[src/rtl/pixel_sink.sv]
// Sprite pixel sink: filters off-screen writes, queues them in a small FIFO and
// replays them to the VGA plot port; a full-screen clear sweep has priority.
module pixel_sink #(
    parameter int unsigned DEPTH        = 8,
    parameter int unsigned X_MAX        = 159,
    parameter int unsigned Y_MAX        = 119,
    parameter logic [2:0]  CLEAR_COLOUR = 3'b000
) (
    input  logic                     clk,
    input  logic                     resetn,
    input  logic                     in_wren,
    input  logic [9:0]               in_x,
    input  logic [9:0]               in_y,
    input  logic [2:0]               in_colour,
    output logic                     in_ready,
    output logic [7:0]               out_x,
    output logic [6:0]               out_y,
    output logic [2:0]               out_colour,
    output logic                     out_plot,
    input  logic                     out_ready,
    input  logic                     clear_req,
    output logic                     clear_busy,
    output logic [$clog2(DEPTH):0]   fifo_count,
    output logic [7:0]               drop_count
);

    localparam int unsigned AW = $clog2(DEPTH);

    localparam logic [0:0] S_IDLE  = 1'b0;
    localparam logic [0:0] S_CLEAR = 1'b1;

    logic [17:0]   mem [DEPTH];
    logic [AW-1:0] wr_ptr_q, rd_ptr_q;
    logic [AW:0]   count_q;
    logic [0:0]    state_q;
    logic [7:0]    cx_q;
    logic [6:0]    cy_q;
    logic [7:0]    drop_q;
    logic [7:0]    out_x_q;
    logic [6:0]    out_y_q;
    logic [2:0]    out_colour_q;
    logic          out_plot_q;

    logic in_range, accept, push, drop, pop, clr_issue, cx_last, cy_last;

    // Ready depends only on the registered count, so a same-cycle pop never
    // opens a slot for a push.
    assign in_ready  = (count_q != (AW+1)'(DEPTH));
    assign in_range  = (in_x <= 10'(X_MAX)) && (in_y <= 10'(Y_MAX));
    assign accept    = in_wren && in_ready;
    assign push      = accept && in_range;
    assign drop      = accept && !in_range;
    assign pop       = (state_q == S_IDLE) && !clear_req && (count_q != '0) && out_ready;
    assign clr_issue = (state_q == S_CLEAR) && out_ready;
    assign cx_last   = (cx_q == 8'(X_MAX));
    assign cy_last   = (cy_q == 7'(Y_MAX));

    // NOTE: the storage array has no reset; the pointers and count define
    // which entries are valid, so clearing the contents would buy nothing.
    always_ff @(posedge clk) begin
        if (push) begin
            mem[wr_ptr_q] <= {in_x[7:0], in_y[6:0], in_colour};
        end
    end

    always_ff @(posedge clk or negedge resetn) begin
        if (!resetn) begin
            wr_ptr_q <= '0;
            rd_ptr_q <= '0;
            count_q  <= '0;
            drop_q   <= '0;
        end else begin
            if (push) wr_ptr_q <= wr_ptr_q + 1'b1;
            if (pop)  rd_ptr_q <= rd_ptr_q + 1'b1;
            if (push && !pop)      count_q <= count_q + 1'b1;
            else if (pop && !push) count_q <= count_q - 1'b1;
            if (drop && drop_q != 8'hFF) drop_q <= drop_q + 8'd1;
        end
    end

    always_ff @(posedge clk or negedge resetn) begin
        if (!resetn) begin
            state_q <= S_IDLE;
            cx_q    <= '0;
            cy_q    <= '0;
        end else begin
            case (state_q)
                S_IDLE: begin
                    if (clear_req) begin
                        state_q <= S_CLEAR;
                        cx_q    <= '0;
                        cy_q    <= '0;
                    end
                end
                default: begin
                    if (out_ready) begin
                        if (cx_last) begin
                            cx_q <= '0;
                            if (cy_last) begin
                                cy_q    <= '0;
                                state_q <= S_IDLE;
                            end else begin
                                cy_q <= cy_q + 7'd1;
                            end
                        end else begin
                            cx_q <= cx_q + 8'd1;
                        end
                    end
                end
            endcase
        end
    end

    always_ff @(posedge clk or negedge resetn) begin
        if (!resetn) begin
            out_x_q      <= '0;
            out_y_q      <= '0;
            out_colour_q <= '0;
            out_plot_q   <= 1'b0;
        end else begin
            out_plot_q <= pop || clr_issue;
            if (pop) begin
                {out_x_q, out_y_q, out_colour_q} <= mem[rd_ptr_q];
            end else if (clr_issue) begin
                out_x_q      <= cx_q;
                out_y_q      <= cy_q;
                out_colour_q <= CLEAR_COLOUR;
            end
        end
    end

    assign out_x      = out_x_q;
    assign out_y      = out_y_q;
    assign out_colour = out_colour_q;
    assign out_plot   = out_plot_q;
    assign clear_busy = (state_q == S_CLEAR);
    assign fifo_count = count_q;
    assign drop_count = drop_q;

endmodule

[config.mk]
export PLATFORM = ihp-sg13g2
export DESIGN_NAME = pixel_sink
export DESIGN_NICKNAME = d
export VERILOG_FILES = /design/src/rtl/pixel_sink.sv
export SDC_FILE = /design/constraint.sdc
export NUM_CORES = 1
export LEC_CHECK = 0
export ABC_CLOCK_PERIOD_IN_PS = 1980
export BUFFER_PORTS_ARGS = -buffer_cell sg13g2_buf_4
export CAP_MARGIN = 25
export CORE_ASPECT_RATIO = 1.75
export CORE_MARGIN = 20
export CORE_UTILIZATION = 45
export CTS_BUF_LIST = sg13g2_buf_8 sg13g2_buf_16
export DETAILED_ROUTE_END_ITERATION = 12
export PLACE_DENSITY_LB_ADDON = 0.25
export SLEW_MARGIN = 20
export SYNTH_ARGS = -nofsm -noshare
export SYNTH_HDL_FRONTEND = slang
export SYNTH_SLANG_ARGS = --single-unit
export TNS_END_PERCENT = 5
[constraint.sdc]
create_clock -name clk -period 1.98 [get_ports clk]
set_clock_uncertainty 0.2 [all_clocks]
set_input_delay 0 -clock clk [delete_from_list [all_inputs] [get_ports clk]]
set_output_delay 0 -clock clk [all_outputs]
set_load 0.01 [all_outputs]
* Word level (Yosys, flattened, before mapping)
Memories as Yosys holds them, arrays and structs flattened. Index checks and enable logic that the tools add are counted.
Storage, ports and cells: bits in registers 53, bits in latches 0, memory bits (writable) 144, bits in read-only memories 0, input port bits 28, output and inout port bits 33, word-level logic and storage cells 74, memories 1
Memory list:
- mem | depth 8, bits a word 18, read ports 1, clocked after memory_dff 0, write ports 1, line 32 | logic [17:0] mem [DEPTH];
Cells by class: add/sub/neg operators 7, multipliers 0, divide/modulo/power cells 0, magnitude comparators 2, eq/ne operators 6, shift-type cells 0, mux-type cells 24, bitwise operators 1, reduce and logical (&&, ||, !) cells 22
Operator list (number):
- 7-bit 2-to-1 mux | 7
- 8-bit 2-to-1 mux | 6
- 8-bit by 1-bit adder with 8-bit output (second input constant) | 2
- 1-bit logical AND | 11
- 10-bit by 7-bit less-or-equal comparator with 1-bit output (second input constant) | 1
- 10-bit by 8-bit less-or-equal comparator with 1-bit output (second input constant) | 1
- 8-bit equality test (second input constant) | 1
- 4-bit 2-to-1 mux | 2
- 8-bit inequality test (second input constant) | 1
- 7-bit by 1-bit adder with 7-bit output (second input constant) | 1
- 7-bit equality test (second input constant) | 1
- 1-bit 2-to-1 mux | 7
- 3-bit by 1-bit adder with 3-bit output (second input constant) | 2
- 3-bit 2-to-1 mux | 2
- 2-bit nonzero test | 3
- 4-bit by 1-bit adder with 4-bit output (second input constant) | 1
- 1-bit logical NOT | 4
- 4-bit inequality test (second input constant) | 1
- 4-bit nonzero test | 1
- 4-bit by 1-bit subtractor with 4-bit output (second input constant) | 1
- 3-bit AND reduction | 1
- 2-bit by 1-bit inequality test with 1-bit output (second input constant) | 1
- 2-bit inequality test (second input constant) | 1
- 2-bit AND reduction | 1
- 2 further kinds | 2

* Logic depth before layout (Yosys ltp)
Gate-level depths: netlist of run 1.
depth after elaboration 7, mapped depth 9, gate-level depth less buffers 5

* Least setup slack after synthesis of run 1
No wires, ideal clock.
path kind register -> register, from register count_q[0] (netlist: fifo_count[0]), to memory mem[1][10], setup time 0.122 ns, data arrival time 1.140 ns, data required time 1.658 ns, path slack 0.518 ns, cell stages (with the launch flop) 9, buffers on the path 3, clock period less this slack 1.462 ns, path through dfrbpq_1 nor3_1 a21o_1 or2_1 buf_4 nor4_2 buf_8 buf_8 mux2_1
On the way: longest elaborated chain between the ends 5
Ends and longest elaborated chain:
- start, declared | line 34 | logic [AW:0] count_q;
- start signal, assigned | line 75 | if (push && !pop) count_q <= count_q + 1'b1;
- start signal, assigned | line 76 | else if (pop && !push) count_q <= count_q - 1'b1;
- 4-bit inequality test | line 48 | assign in_ready = (count_q != (AW+1)'(DEPTH));
- 1-bit logical AND | line 50 | assign accept = in_wren && in_ready;
- 1-bit logical AND | line 51 | assign push = accept && in_range;
- 1-bit 2-to-1 mux | line 61 | if (push) begin
- 1-bit 2-to-1 mux (not written as such) | line 62 | mem[wr_ptr_q] <= {in_x[7:0], in_y[6:0], in_colour};
- end, declared | line 32
No other way between the ends.

* Worst setup path after layout of run 1
from input port in_y[7], to register wr_ptr_q[2]
On the way: longest elaborated chain between the ends 3
Ends and longest elaborated chain:
- start, declared | line 13 | input logic [9:0] in_y,
- 10-bit by 7-bit less-or-equal comparator with 1-bit output | line 49 | assign in_range = (in_x <= 10'(X_MAX)) && (in_y <= 10'(Y_MAX));
- 1-bit logical AND | line 49
- 1-bit logical AND | line 51
- end signal, assigned | line 73 | if (push) wr_ptr_q <= wr_ptr_q + 1'b1;
- end, declared | line 33 | logic [AW-1:0] wr_ptr_q, rd_ptr_q;
No other way between the ends. A chain may end at the register's enable or synchronous reset.

==> results of run 1 <==
## state kept, by name, indices dropped and copies added (netlist names)
register,cells
mem,144
drop_count,8
cy_q,7
clear_busy,1
out_x,8
out_colour,3
out_plot,1
cx_q,8
rd_ptr_q,3
wr_ptr_q,3
fifo_count,4
out_y,7
## cell families after synthesis
| group | after synthesis |
|---|---|
| AO/OA/AOI/OAI | 55 |
| XOR/XNOR | 24 |
| buffers and inverters | 75 |
| flip-flops | 197 |
| multiplexers | 198 |
| other | 1 |
| AND/OR/NAND/NOR | 119 |
## routing by layer
metal / vias up / wire [um] / track usage
Metal4: 0 / 808 / 0.000552
Metal3: 94 / 11300 / 0.0989
Metal2: 2700 / 17900 / 0.209
Metal1: 3048 / - / -
Metal5: - / 0 / 0
## power by group through the flow
| stage | registers [W] | clock network (W) | logic [W] |
|---|---|---|---|
| 5_1_grt | 0.00601 | 0.00381 | 0.000979 |
| 2_1_floorplan | 0.00598 | 0 | 0.000553 |
| 3_5_place_dp | 0.00604 | 0 | 0.000866 |
| 6_report | 0.00599 | 0.00359 | 0.000903 |
| 4_1_cts | 0.00599 | 0.00364 | 0.000906 |
| 3_3_place_gp | 0.00602 | 0 | 0.000848 |
## worst min-delay path: cells and delay by family
family,cells,cell delay (ns)
buffers and inverters,2,0.46
muxes,1,0.11
## path summary, 6_finish.rpt
check	from	to	slack [ns]	cells past startpoint
max in group asynchronous	resetn	wr_ptr_q[0]$_DFFE_PN0P_	1.06	4
worst max-delay path	in_y[7]	wr_ptr_q[2]$_DFFE_PN0P_	0.08	10
worst min register to register	out_colour[1]$_DFFE_PN0P_	out_colour[1]$_DFFE_PN0P_	0.09	2
worst max register to register	fifo_count[0]$_DFFE_PN0P_	wr_ptr_q[2]$_DFFE_PN0P_	0.11	7
min in group asynchronous	resetn	fifo_count[3]$_DFFE_PN0P_	0.22	3
worst min-delay path	in_y[2]	mem[7][5]$_DFFE_PP_	0.03	3
## per-stage QoR
step                std cells  instance area (um^2)  total power (W)
floorplan                 812                 17900          0.00653
global placement          880                 18500          0.00687
detailed placement        880                 18500          0.00690
CTS                       964                 20500           0.0105
global route              965                 20600           0.0108
finish                    965                 20600           0.0105
## final cells by class
cell class,count,share of cell area
clock buffers,49,0.0732
inverters,12,0.00318
flip-flops and latches,197,0.470
repair buffers,162,0.0960
clock inverters,5,0.00132
tie cells,144,0.0509
multi-input cells,396,0.306
## layout by cell type, fill, tap and decap left out, drive strengths merged
master and count:
tiehi 144, a221oi 1, dlygate4sd3 30, and4 3
o21ai 29, a21oi 21, nor4 5, a21o 1
mux2 162, inv 17, nor3 6, xnor2 18
a22oi 3, nand2b 6, or2 2, xor2 6
nor2 9, mux4 36, or4 1, dfrbpq 197
and3 2, nand3b 1, nand3 16, nor2b 20
nand2 28, nand4 13, buf 181, and2 7
## repair_timing
item	4_1_cts	5_1_grt
setup buffers	0	1
endpoints found under the hold margin	216	0
resized for setup	0	0
hold buffers	30	0
setup endpoints to repair	0	7
==> metrics.txt, run 1 <==
most frequent cell on the critical path dlygate4sd3_1; initial antenna violation count 0; Slew headroom 0.826; Yosys cell types 33; DIE WIDTH ~190 um; max-fanout violation count 1; DRC Markers 0; worst hold margin 0.0343 ns; final-report setup violation count 0; Comb power frac 0.086; Yosys top cell area share 0.572; Iter 0 DRT Violations around 300; final hold violations 0; unrepaired setup endpoints after global routing false; Skew-Pair Late Insertion Delay 0.37 ns; dominant cells by area after synthesis dfrbpq_1, mux2_1, mux4_1; Crit path largest cell delay 0.45 ns; kind of end point of the critical path register; fraction of the yosys area taken by sequential cells 0.572; Seq. cell area a little under 10000 um^2; routed len/inst about 31 um; crit path max fanout 7; Final ANT Viol Nets 0; Max IR drop VDD 9440 uV; pwr/cell area 510 nW/um^2; Core Rows 67; Post-Route WL 30100 um; DR pass1 iterations 4; minimum clock period 1.90 ns; die area 55200 um^2; Clock power frac 0.343; Die Y 296 um; failing checks fanout limit; Leak Pwr 1170 nW; CTS Buffer Depth 3; flop and latch count out of synthesis 197; gr usage total 0.0745; Net Sw Frac 0.167; fin. max-slew vios 0; fill count 1889; vias in the first global route 6250; first-pass GRT wire length around 46000 um; # nets final 990; CTS H-tree lvls 5; CP Launch Type primary input; Compound-Gate Fraction of Synth Area 0.0304; top-count cell post-synth dfrbpq_1; simple-gate area share of the yosys netlist 0.0660; largest net degree at the start of global routing 17; XOR/XNOR share of the synthesized area 0.0206; multi-input logic area 6290 um^2; # diodes 0; hold crit path type primary input to register; Final Util 0.556; CTS sink cnt between 150 and 200; Critical Path Slowest Stage Cell dlygate4sd3_1; total core area 37000 um^2; Fin Setup TNS 0 ns; n_taps 0; status finished, violations left; FMAX approximately 0.53 GHz; Tcrit/Tclk final 0.959; cell area after synthesis 16900 um^2; CTS root buf buf_8; NetSw ~0.0018 W; CTS Buf Count 49; Via density between 6 and 7; Detail Placement HPWL 22900 um; maximum capacitance violations 0; Initial Util 0.457; routability cong. 0.485; # IOs 61; Port Buffers 60; crit-path cells dlygate4sd3_1 > buf_4 > inv_1 > nand4_1 > dlygate4sd3_1 > nor2_2 > dlygate4sd3_1 > buf_1 > nand3_1 > xnor2_1; Crit path max-delay family buffers and inverters; TritonCTS clock tree done; ratio of cells with drive above 1 in the final layout 0.128; kind of critical path primary input to register; Setup WS pre-CTS ~0.091 ns; Syn. warnings 1; sequential fraction of design power 0.571; sum of buffers and inverters on the critical path 6; vias post-DR slightly below 6k; clock-pin transition on the worst setup and hold timing paths 0.03 ns; final setup margin 0.0815 ns; commonest cells in the netlist dfrbpq_1, mux2_1, buf_1, mux4_1, o21ai_1; largest family of logic cells by synthesized area multiplexers; Tightest Pin Transition 0.435 ns; top_reg_cell synth dfrbpq_1; Internal 0.00873 W; post-synth top area cell dfrbpq_1; post-synthesis mux area share 0.255; Area growth syn-to-layout 21.8%; Worst Path Required approximately 2 ns; GRT overflow 0; Mapped Cells ~670; Critical Path AT 1.95 ns; Syn Area/Cell 25.2 um^2
(Power assumes the default switching activity.)
==> inputs of run 2 (changes only) <==
CORE_UTILIZATION = 60   (was 45)
==> run 2 against run 1 <==
The flow still finishes with violations (fanout limit). Setup slack better by 0.099 ns. Sequential power is essentially flat. Power up 0.11%. Global-route usage up 1.9 points. Critical endpoint is now mem[1][8]$_DFFE_PP_. Largest cell class unchanged. Largest power group unchanged.
==> metrics.txt, run 2 (synthesis gave the netlist of run 1 again) <==
die area 43700 um^2 (was 55200 um^2); Tightest Pin Transition 0.367 ns (was 0.435 ns); Area growth syn-to-layout 21.4% (was 21.8%); CTS sink cnt 197 (unchanged); Initial Util 0.620 (was 0.457); vias in the first global route 6328 (was 6250); max FFs per register 144 (unchanged); Post-Place Cells 881 (was 880); Tcrit/Tclk final 0.909 (was 0.959); beginning of the critical path fifo_count[1]$_DFFE_PN0P_ (was in_y[7]); Largest Register mem (unchanged); unrepaired setup endpoints after global routing false (unchanged); WL Metal3 11300 um (about the same); Metal4 WL post-DR 1060 um (was 808 um); gr usage total 0.0933 (was 0.0745); Pwr Total 0.0105 W (about the same); CP Launch Type register (was primary input); n_taps 0 (unchanged); Via density 6.22 (was 6.05); clock-pin transition on the worst setup and hold timing paths 0.03 ns (about the same); Max IR drop VDD 9740 uV (was 9440 uV); Fin Setup TNS 0 ns (unchanged); maximum capacitance violations 0 (unchanged); Metal2 wire length 17200 um (was 17900 um); # nets final 989 (was 990); pwr/cell area 513 nW/um^2 (was 510 nW/um^2); Skew-Pair Late Insertion Delay 0.37 ns (about the same); Crit path largest cell delay 0.27 ns (was 0.45 ns); Detail Placement HPWL 22200 um (was 22900 um); DIE WIDTH 167 um (was 186 um); Critical Path Slowest Stage Cell dfrbpq_1 (was dlygate4sd3_1); Post-DP Area 18500 um^2 (about the same); CTS Buf Count 49 (unchanged); initial antenna violation count 0 (unchanged); max-fanout violation count 1 (unchanged); failing checks fanout limit (unchanged); TritonCTS clock tree done (unchanged); # IOs 61 (unchanged); vias post-DR 5997 (was 5842); CTS Buffer Depth 3 (unchanged); kind of critical path register to register (was primary input to register); Slew headroom 0.854 (was 0.826); fin. max-slew vios 0 (unchanged); crit-path cells nor3_2 > a21o_1 > or2_1 > nor4_2 > buf_1 > mux2_1 (was dlygate4sd3_1 > buf_4 > inv_1 > nand4_1 > dlygate4sd3_1 > nor2_2 > dlygate4sd3_1 > buf_1 > nand3_1 > xnor2_1); Critical Path AT 1.84 ns (was 1.95 ns); minimum clock period 1.80 ns (was 1.90 ns); Post-Route WL 29600 um (was 30100 um); HP Start in_y[9] (was in_y[2]); Final ANT Viol Nets 0 (unchanged); Port Buffers 60 (unchanged); DRC Markers 0 (unchanged); Leak Pwr 587 nW (was 1170 nW); post-route non-filler standard cell count 964 (was 965); Iter 0 DRT Violations 430 (was 296); CTS H-tree lvls 5 (unchanged); kind of end point of the critical path register (unchanged); Die Y 262 um (was 296 um); FMAX 0.556 GHz (was 0.527 GHz); Worst Path Required 2.02 ns (was 2.03 ns); final-report setup violation count 0 (unchanged); DR pass1 iterations 4 (unchanged); routability cong. 0.561 (was 0.485); cell area after layout 20500 um^2 (was 20600 um^2); hold crit path type primary input to register (unchanged); final hold violations 0 (unchanged); RR Startpoint fifo_count[1]$_DFFE_PN0P_ (was fifo_count[0]$_DFFE_PN0P_); commonest cells after routing, fill and taps aside dfrbpq_1, mux2_1, tiehi, buf_4, buf_1 (unchanged); total core area 27200 um^2 (was 37000 um^2); ratio of cells with drive above 1 in the final layout 0.132 (was 0.128); # diodes 0 (unchanged); most common cell after layout, fill and taps aside dfrbpq_1 (unchanged); GRT overflow 0 (unchanged); CTS root buf buf_8 (unchanged); status finished, violations left (unchanged); Core Rows 57 (was 67); routed len/inst 30.7 um (was 31.2 um); first-pass GRT wire length 46300 um (about the same); crit path max fanout 6 (was 7); largest net degree at the start of global routing 17 (unchanged)
==> run 2: worst paths after layout <==
| check | endpoint | slack [ns] | depth (start not counted) |
|---|---|---|---|
| hold / removal | fifo_count[2]$_DFFE_PN0P_ | 0.004 | 6 |
| hold reg to reg | out_colour[0]$_DFFE_PN0P_ | 0.10 | 2 |
| setup / recovery | mem[1][8]$_DFFE_PP_ | 0.18 | 6 |
| max in group asynchronous | out_x[7]$_DFFE_PN0P_ | 1.09 | 4 |
| min in group asynchronous | cx_q[2]$_DFFE_PN0P_ | 0.14 | 3 |
| setup reg to reg | mem[1][8]$_DFFE_PP_ | 0.18 | 6 |
==> run 2: timing repair <==
item,CTS,global route
hold buffers,26,1
setup endpoints to repair,0,3
hold endpoints to repair,216,5
setup buffers,0,2
gates resized for setup,0,1
==> run 2: area by class of cell <==
cell class / count / area (um^2)
multi-input cells: 396 / 6290
tie cells: 144 / 1050
inverters: 12 / 65.3
clock buffers: 49 / 1500
clock inverters: 5 / 27.2
repair buffers: 161 / 1890
flip-flops and latches: 197 / 9650
fillers: 1008 / 6720
==> run 2: metrics by stage <==
stage                     setup WS (ns)  hold slack [ns]  utilization
after global placement            0.127          0.00622        0.680
final                             0.181          0.00353        0.753
after floorplan                   0.518           -0.103            -
after CTS                        0.0702          0.00321        0.751
after global routing             0.0406         0.000666        0.753
after detailed placement         0.0962          0.00628        0.680
==> run 2: critical path, delay by kind of cell (launching register included) <==
kind,cells,cell delay [ns]
AND/OR/NAND/NOR,3,0.54
buffers and inverters,1,0.25
multiplexers,1,0.21
AO/OA/AOI/OAI,1,0.20
flip-flops,1,0.27
==> run 2: layer usage <==
layer	share of wire	up-vias	GRT usage
Metal1	-	3040	-
Metal2	0.58	2817	0.261
Metal3	0.38	140	0.125
Metal4	0.036	0	0.00391
Metal5	0	-	0
==> run 2: power breakdown <==
group          internal, W  switching [W]
sequential         0.00579       0.000202
combinational     0.000537       0.000368
clock              0.00240        0.00120
==> inputs of run 3 (changes only) <==
BUFFER_PORTS_ARGS = not set   (was -buffer_cell sg13g2_buf_4)
CORE_UTILIZATION = 62   (was 60)
DONT_BUFFER_PORTS = 1   (was not set)
==> run 3 against run 2 <==
The flow still finishes with violations (fanout limit). Combinational power decreased by 24%. Count of clock-buffer cells in the layout stayed put. Wire length down 2.5%. Non-clock buffer count is 72 lower. Hold slack better by 0.055 ns. Final cell count down 7.5%. Global-route usage hardly changed. Setup slack worse by 0.11 ns.
==> metrics.txt, run 3 (synthesis gave the netlist of run 1 again) <==
fill count 1040 (was 1008); maximum capacitance violations 0 (unchanged); FMAX 0.524 GHz (was 0.556 GHz); first-pass GRT wire length 43800 um (was 46300 um); ratio of cells with drive above 1 in the final layout 0.0807 (was 0.132); max FFs per register 144 (unchanged); Iter 0 DRT Violations 255 (was 430); vias in the first global route 5879 (was 6328); Net Sw Frac 0.167 (was 0.168); Crit path largest cell delay 0.31 ns (was 0.27 ns); DRC Markers 0 (unchanged); CTS sink cnt 197 (unchanged); NetSw 0.00172 W (was 0.00177 W); final-report setup violation count 0 (unchanged); Detail Placement HPWL 21000 um (was 22200 um); Skew-Pair Late Insertion Delay 0.37 ns (about the same); minimum clock period 1.91 ns (was 1.80 ns); worst hold margin 0.0587 ns (was 0.00353 ns); Port Buffers 0 (was 60); CTS H-tree lvls 5 (unchanged); Max IR drop VDD 6290 uV (was 9740 uV); Register-to-Register Path Depth 6 (unchanged); CTS Buf Count 49 (unchanged); # IOs 61 (unchanged); RR Startpoint fifo_count[1]$_DFFE_PN0P_ (unchanged); Via density 6.26 (was 6.22); reg2reg setup slack 0.07 ns (was 0.18 ns); most common cell after layout, fill and taps aside dfrbpq_1 (unchanged); hold path cells 2 (was 6); Largest Register mem (unchanged); Comb power frac 0.066 (was 0.086); kind of end point of the critical path register (unchanged); initial antenna violation count 1 (was 0); total core area 26800 um^2 (was 27200 um^2); routability cong. 0.505 (was 0.561); Critical Path Slowest Stage Cell nor4_2 (was dfrbpq_1); GRT overflow 0 (unchanged); Worst Path Required 2.02 ns (about the same); max-fanout violation count 1 (unchanged); Final ANT Viol Nets 0 (unchanged); sum of buffers and inverters on the critical path 1 (unchanged); final hold violations 0 (unchanged); critical path depth in cells 6 (unchanged); Critical Path AT 1.95 ns (was 1.84 ns); Fin Setup TNS 0 ns (unchanged); vias post-DR 5584 (was 5997); failing checks fanout limit (unchanged); Area growth syn-to-layout 15.6% (was 21.4%); crit path max fanout 6 (unchanged); Crit path max-delay family simple AND/OR/NAND/NOR gates (unchanged); Worst Hold End mem[6][2]$_DFFE_PP_ (was fifo_count[2]$_DFFE_PN0P_); CTS Buffer Depth 3 (unchanged); Final Util 0.729 (was 0.753); DIE WIDTH 165 um (was 167 um); Slew headroom 0.857 (was 0.854); commonest cells after routing, fill and taps aside dfrbpq_1, mux2_1, tiehi, buf_1, mux4_1 (was dfrbpq_1, mux2_1, tiehi, buf_4, buf_1); crit-path cells nor3_2 > a21o_1 > or2_1 > nor4_2 > buf_2 > mux2_1 (was nor3_2 > a21o_1 > or2_1 > nor4_2 > buf_1 > mux2_1); Internal 0.00858 W (was 0.00873 W); TritonCTS clock tree done (unchanged); # nets final 917 (was 989); sequential fraction of design power 0.585 (was 0.571); kind of critical path register to register (unchanged); clock-pin transition on the worst setup and hold timing paths 0.03 ns (about the same); unrepaired setup endpoints after global routing true (was false); Initial Util 0.630 (was 0.620); status finished, violations left (unchanged); Core Rows 57 (unchanged); Post-Route WL 28800 um (was 29600 um); HP Start in_colour[2] (was in_y[9]); gr usage total 0.0928 (was 0.0933); hold crit path type primary input to register (unchanged); CTS root buf buf_8 (unchanged); die area 42500 um^2 (was 43700 um^2); n_taps 0 (unchanged); Tcrit/Tclk final 0.964 (was 0.909); pwr/cell area 528 nW/um^2 (was 513 nW/um^2); # diodes 0 (unchanged); routed len/inst 32.3 um (was 30.7 um); largest net degree at the start of global routing 54 (was 17); worst r2r dst mem[1][17]$_DFFE_PP_ (was mem[1][8]$_DFFE_PP_); Die Y 258 um (was 262 um); CP Launch Type register (unchanged); DR pass1 iterations 4 (unchanged); Clock power frac 0.348 (was 0.343); fin. max-slew vios 0 (unchanged); Tightest Pin Transition 0.359 ns (was 0.367 ns); Leak Pwr 603 nW (was 587 nW)
## run 3: cell types whose count changed in the layout (fill, tap and decap cells not counted)
cell           previous run  this run
buf_1                    61        46
buf_2                    11        14
buf_4                    61         4
buf_8                    34        33
dlygate4sd3_1            27        25
## run 3: routing by layer
layer	routed length, um	global-route usage
Metal5	36	0
Metal4	787	0.00318
Metal2	16700	0.252
Metal3	11400	0.130
## run 3: how the worst max path moves through the flow
stage | slack (ns) | start | end
finish | 0.07 | fifo_count[1]$_DFFE_PN0P_ | mem[1][17]$_DFFE_PP_
detailed placement | 0.04 | fifo_count[1]$_DFFE_PN0P_ | mem[1][14]$_DFFE_PP_
floorplan | 0.52 | fifo_count[0]$_DFFE_PN0P_ | mem[1][10]$_DFFE_PP_
global placement | 0.11 | fifo_count[1]$_DFFE_PN0P_ | mem[1][1]$_DFFE_PP_
CTS | 0.008 | fifo_count[1]$_DFFE_PN0P_ | mem[1][17]$_DFFE_PP_
global route | -0.03 | fifo_count[1]$_DFFE_PN0P_ | mem[1][17]$_DFFE_PP_
## run 3: final cells by class
type	instances	area, um^2	area share
Clock buffer	49	1500	0.0771
Clock inverter	5	27.2	0.00139
Inverter	12	65.3	0.00335
Multi-Input combinational cell	396	6290	0.323
Sequential cell	197	9650	0.495
Tie cell	144	1050	0.0536
Timing Repair Buffer	89	927	0.0475
## run 3: timing repair
action                                  in CTS  in global routing
hold buffers                                25                  0
resized for setup                            0                  2
endpoints found under the setup margin       0                 49
endpoints found under the hold margin      247                  0
setup buffers                                0                  0
## run 3: stage by stage
step	power [W]	setup slack (ns)	area, um^2	std cells
6_report	0.0103	0.0723	19500	892
3_3_place_gp	0.00663	0.113	17500	805
4_1_cts	0.0103	0.00849	19400	884
5_1_grt	0.0106	-0.0270	19500	892
2_1_floorplan	0.00653	0.518	17900	812
3_5_place_dp	0.00666	0.0406	17500	805
## run 3: power by group through the flow
stage               clock network, W  registers [W]  logic [W]
CTS                          0.00359        0.00603   0.000669
detailed placement                 0        0.00608   0.000583
floorplan                          0        0.00598   0.000553
global placement                   0        0.00606   0.000563
finish                       0.00359        0.00603   0.000685
global route                 0.00375        0.00605   0.000742
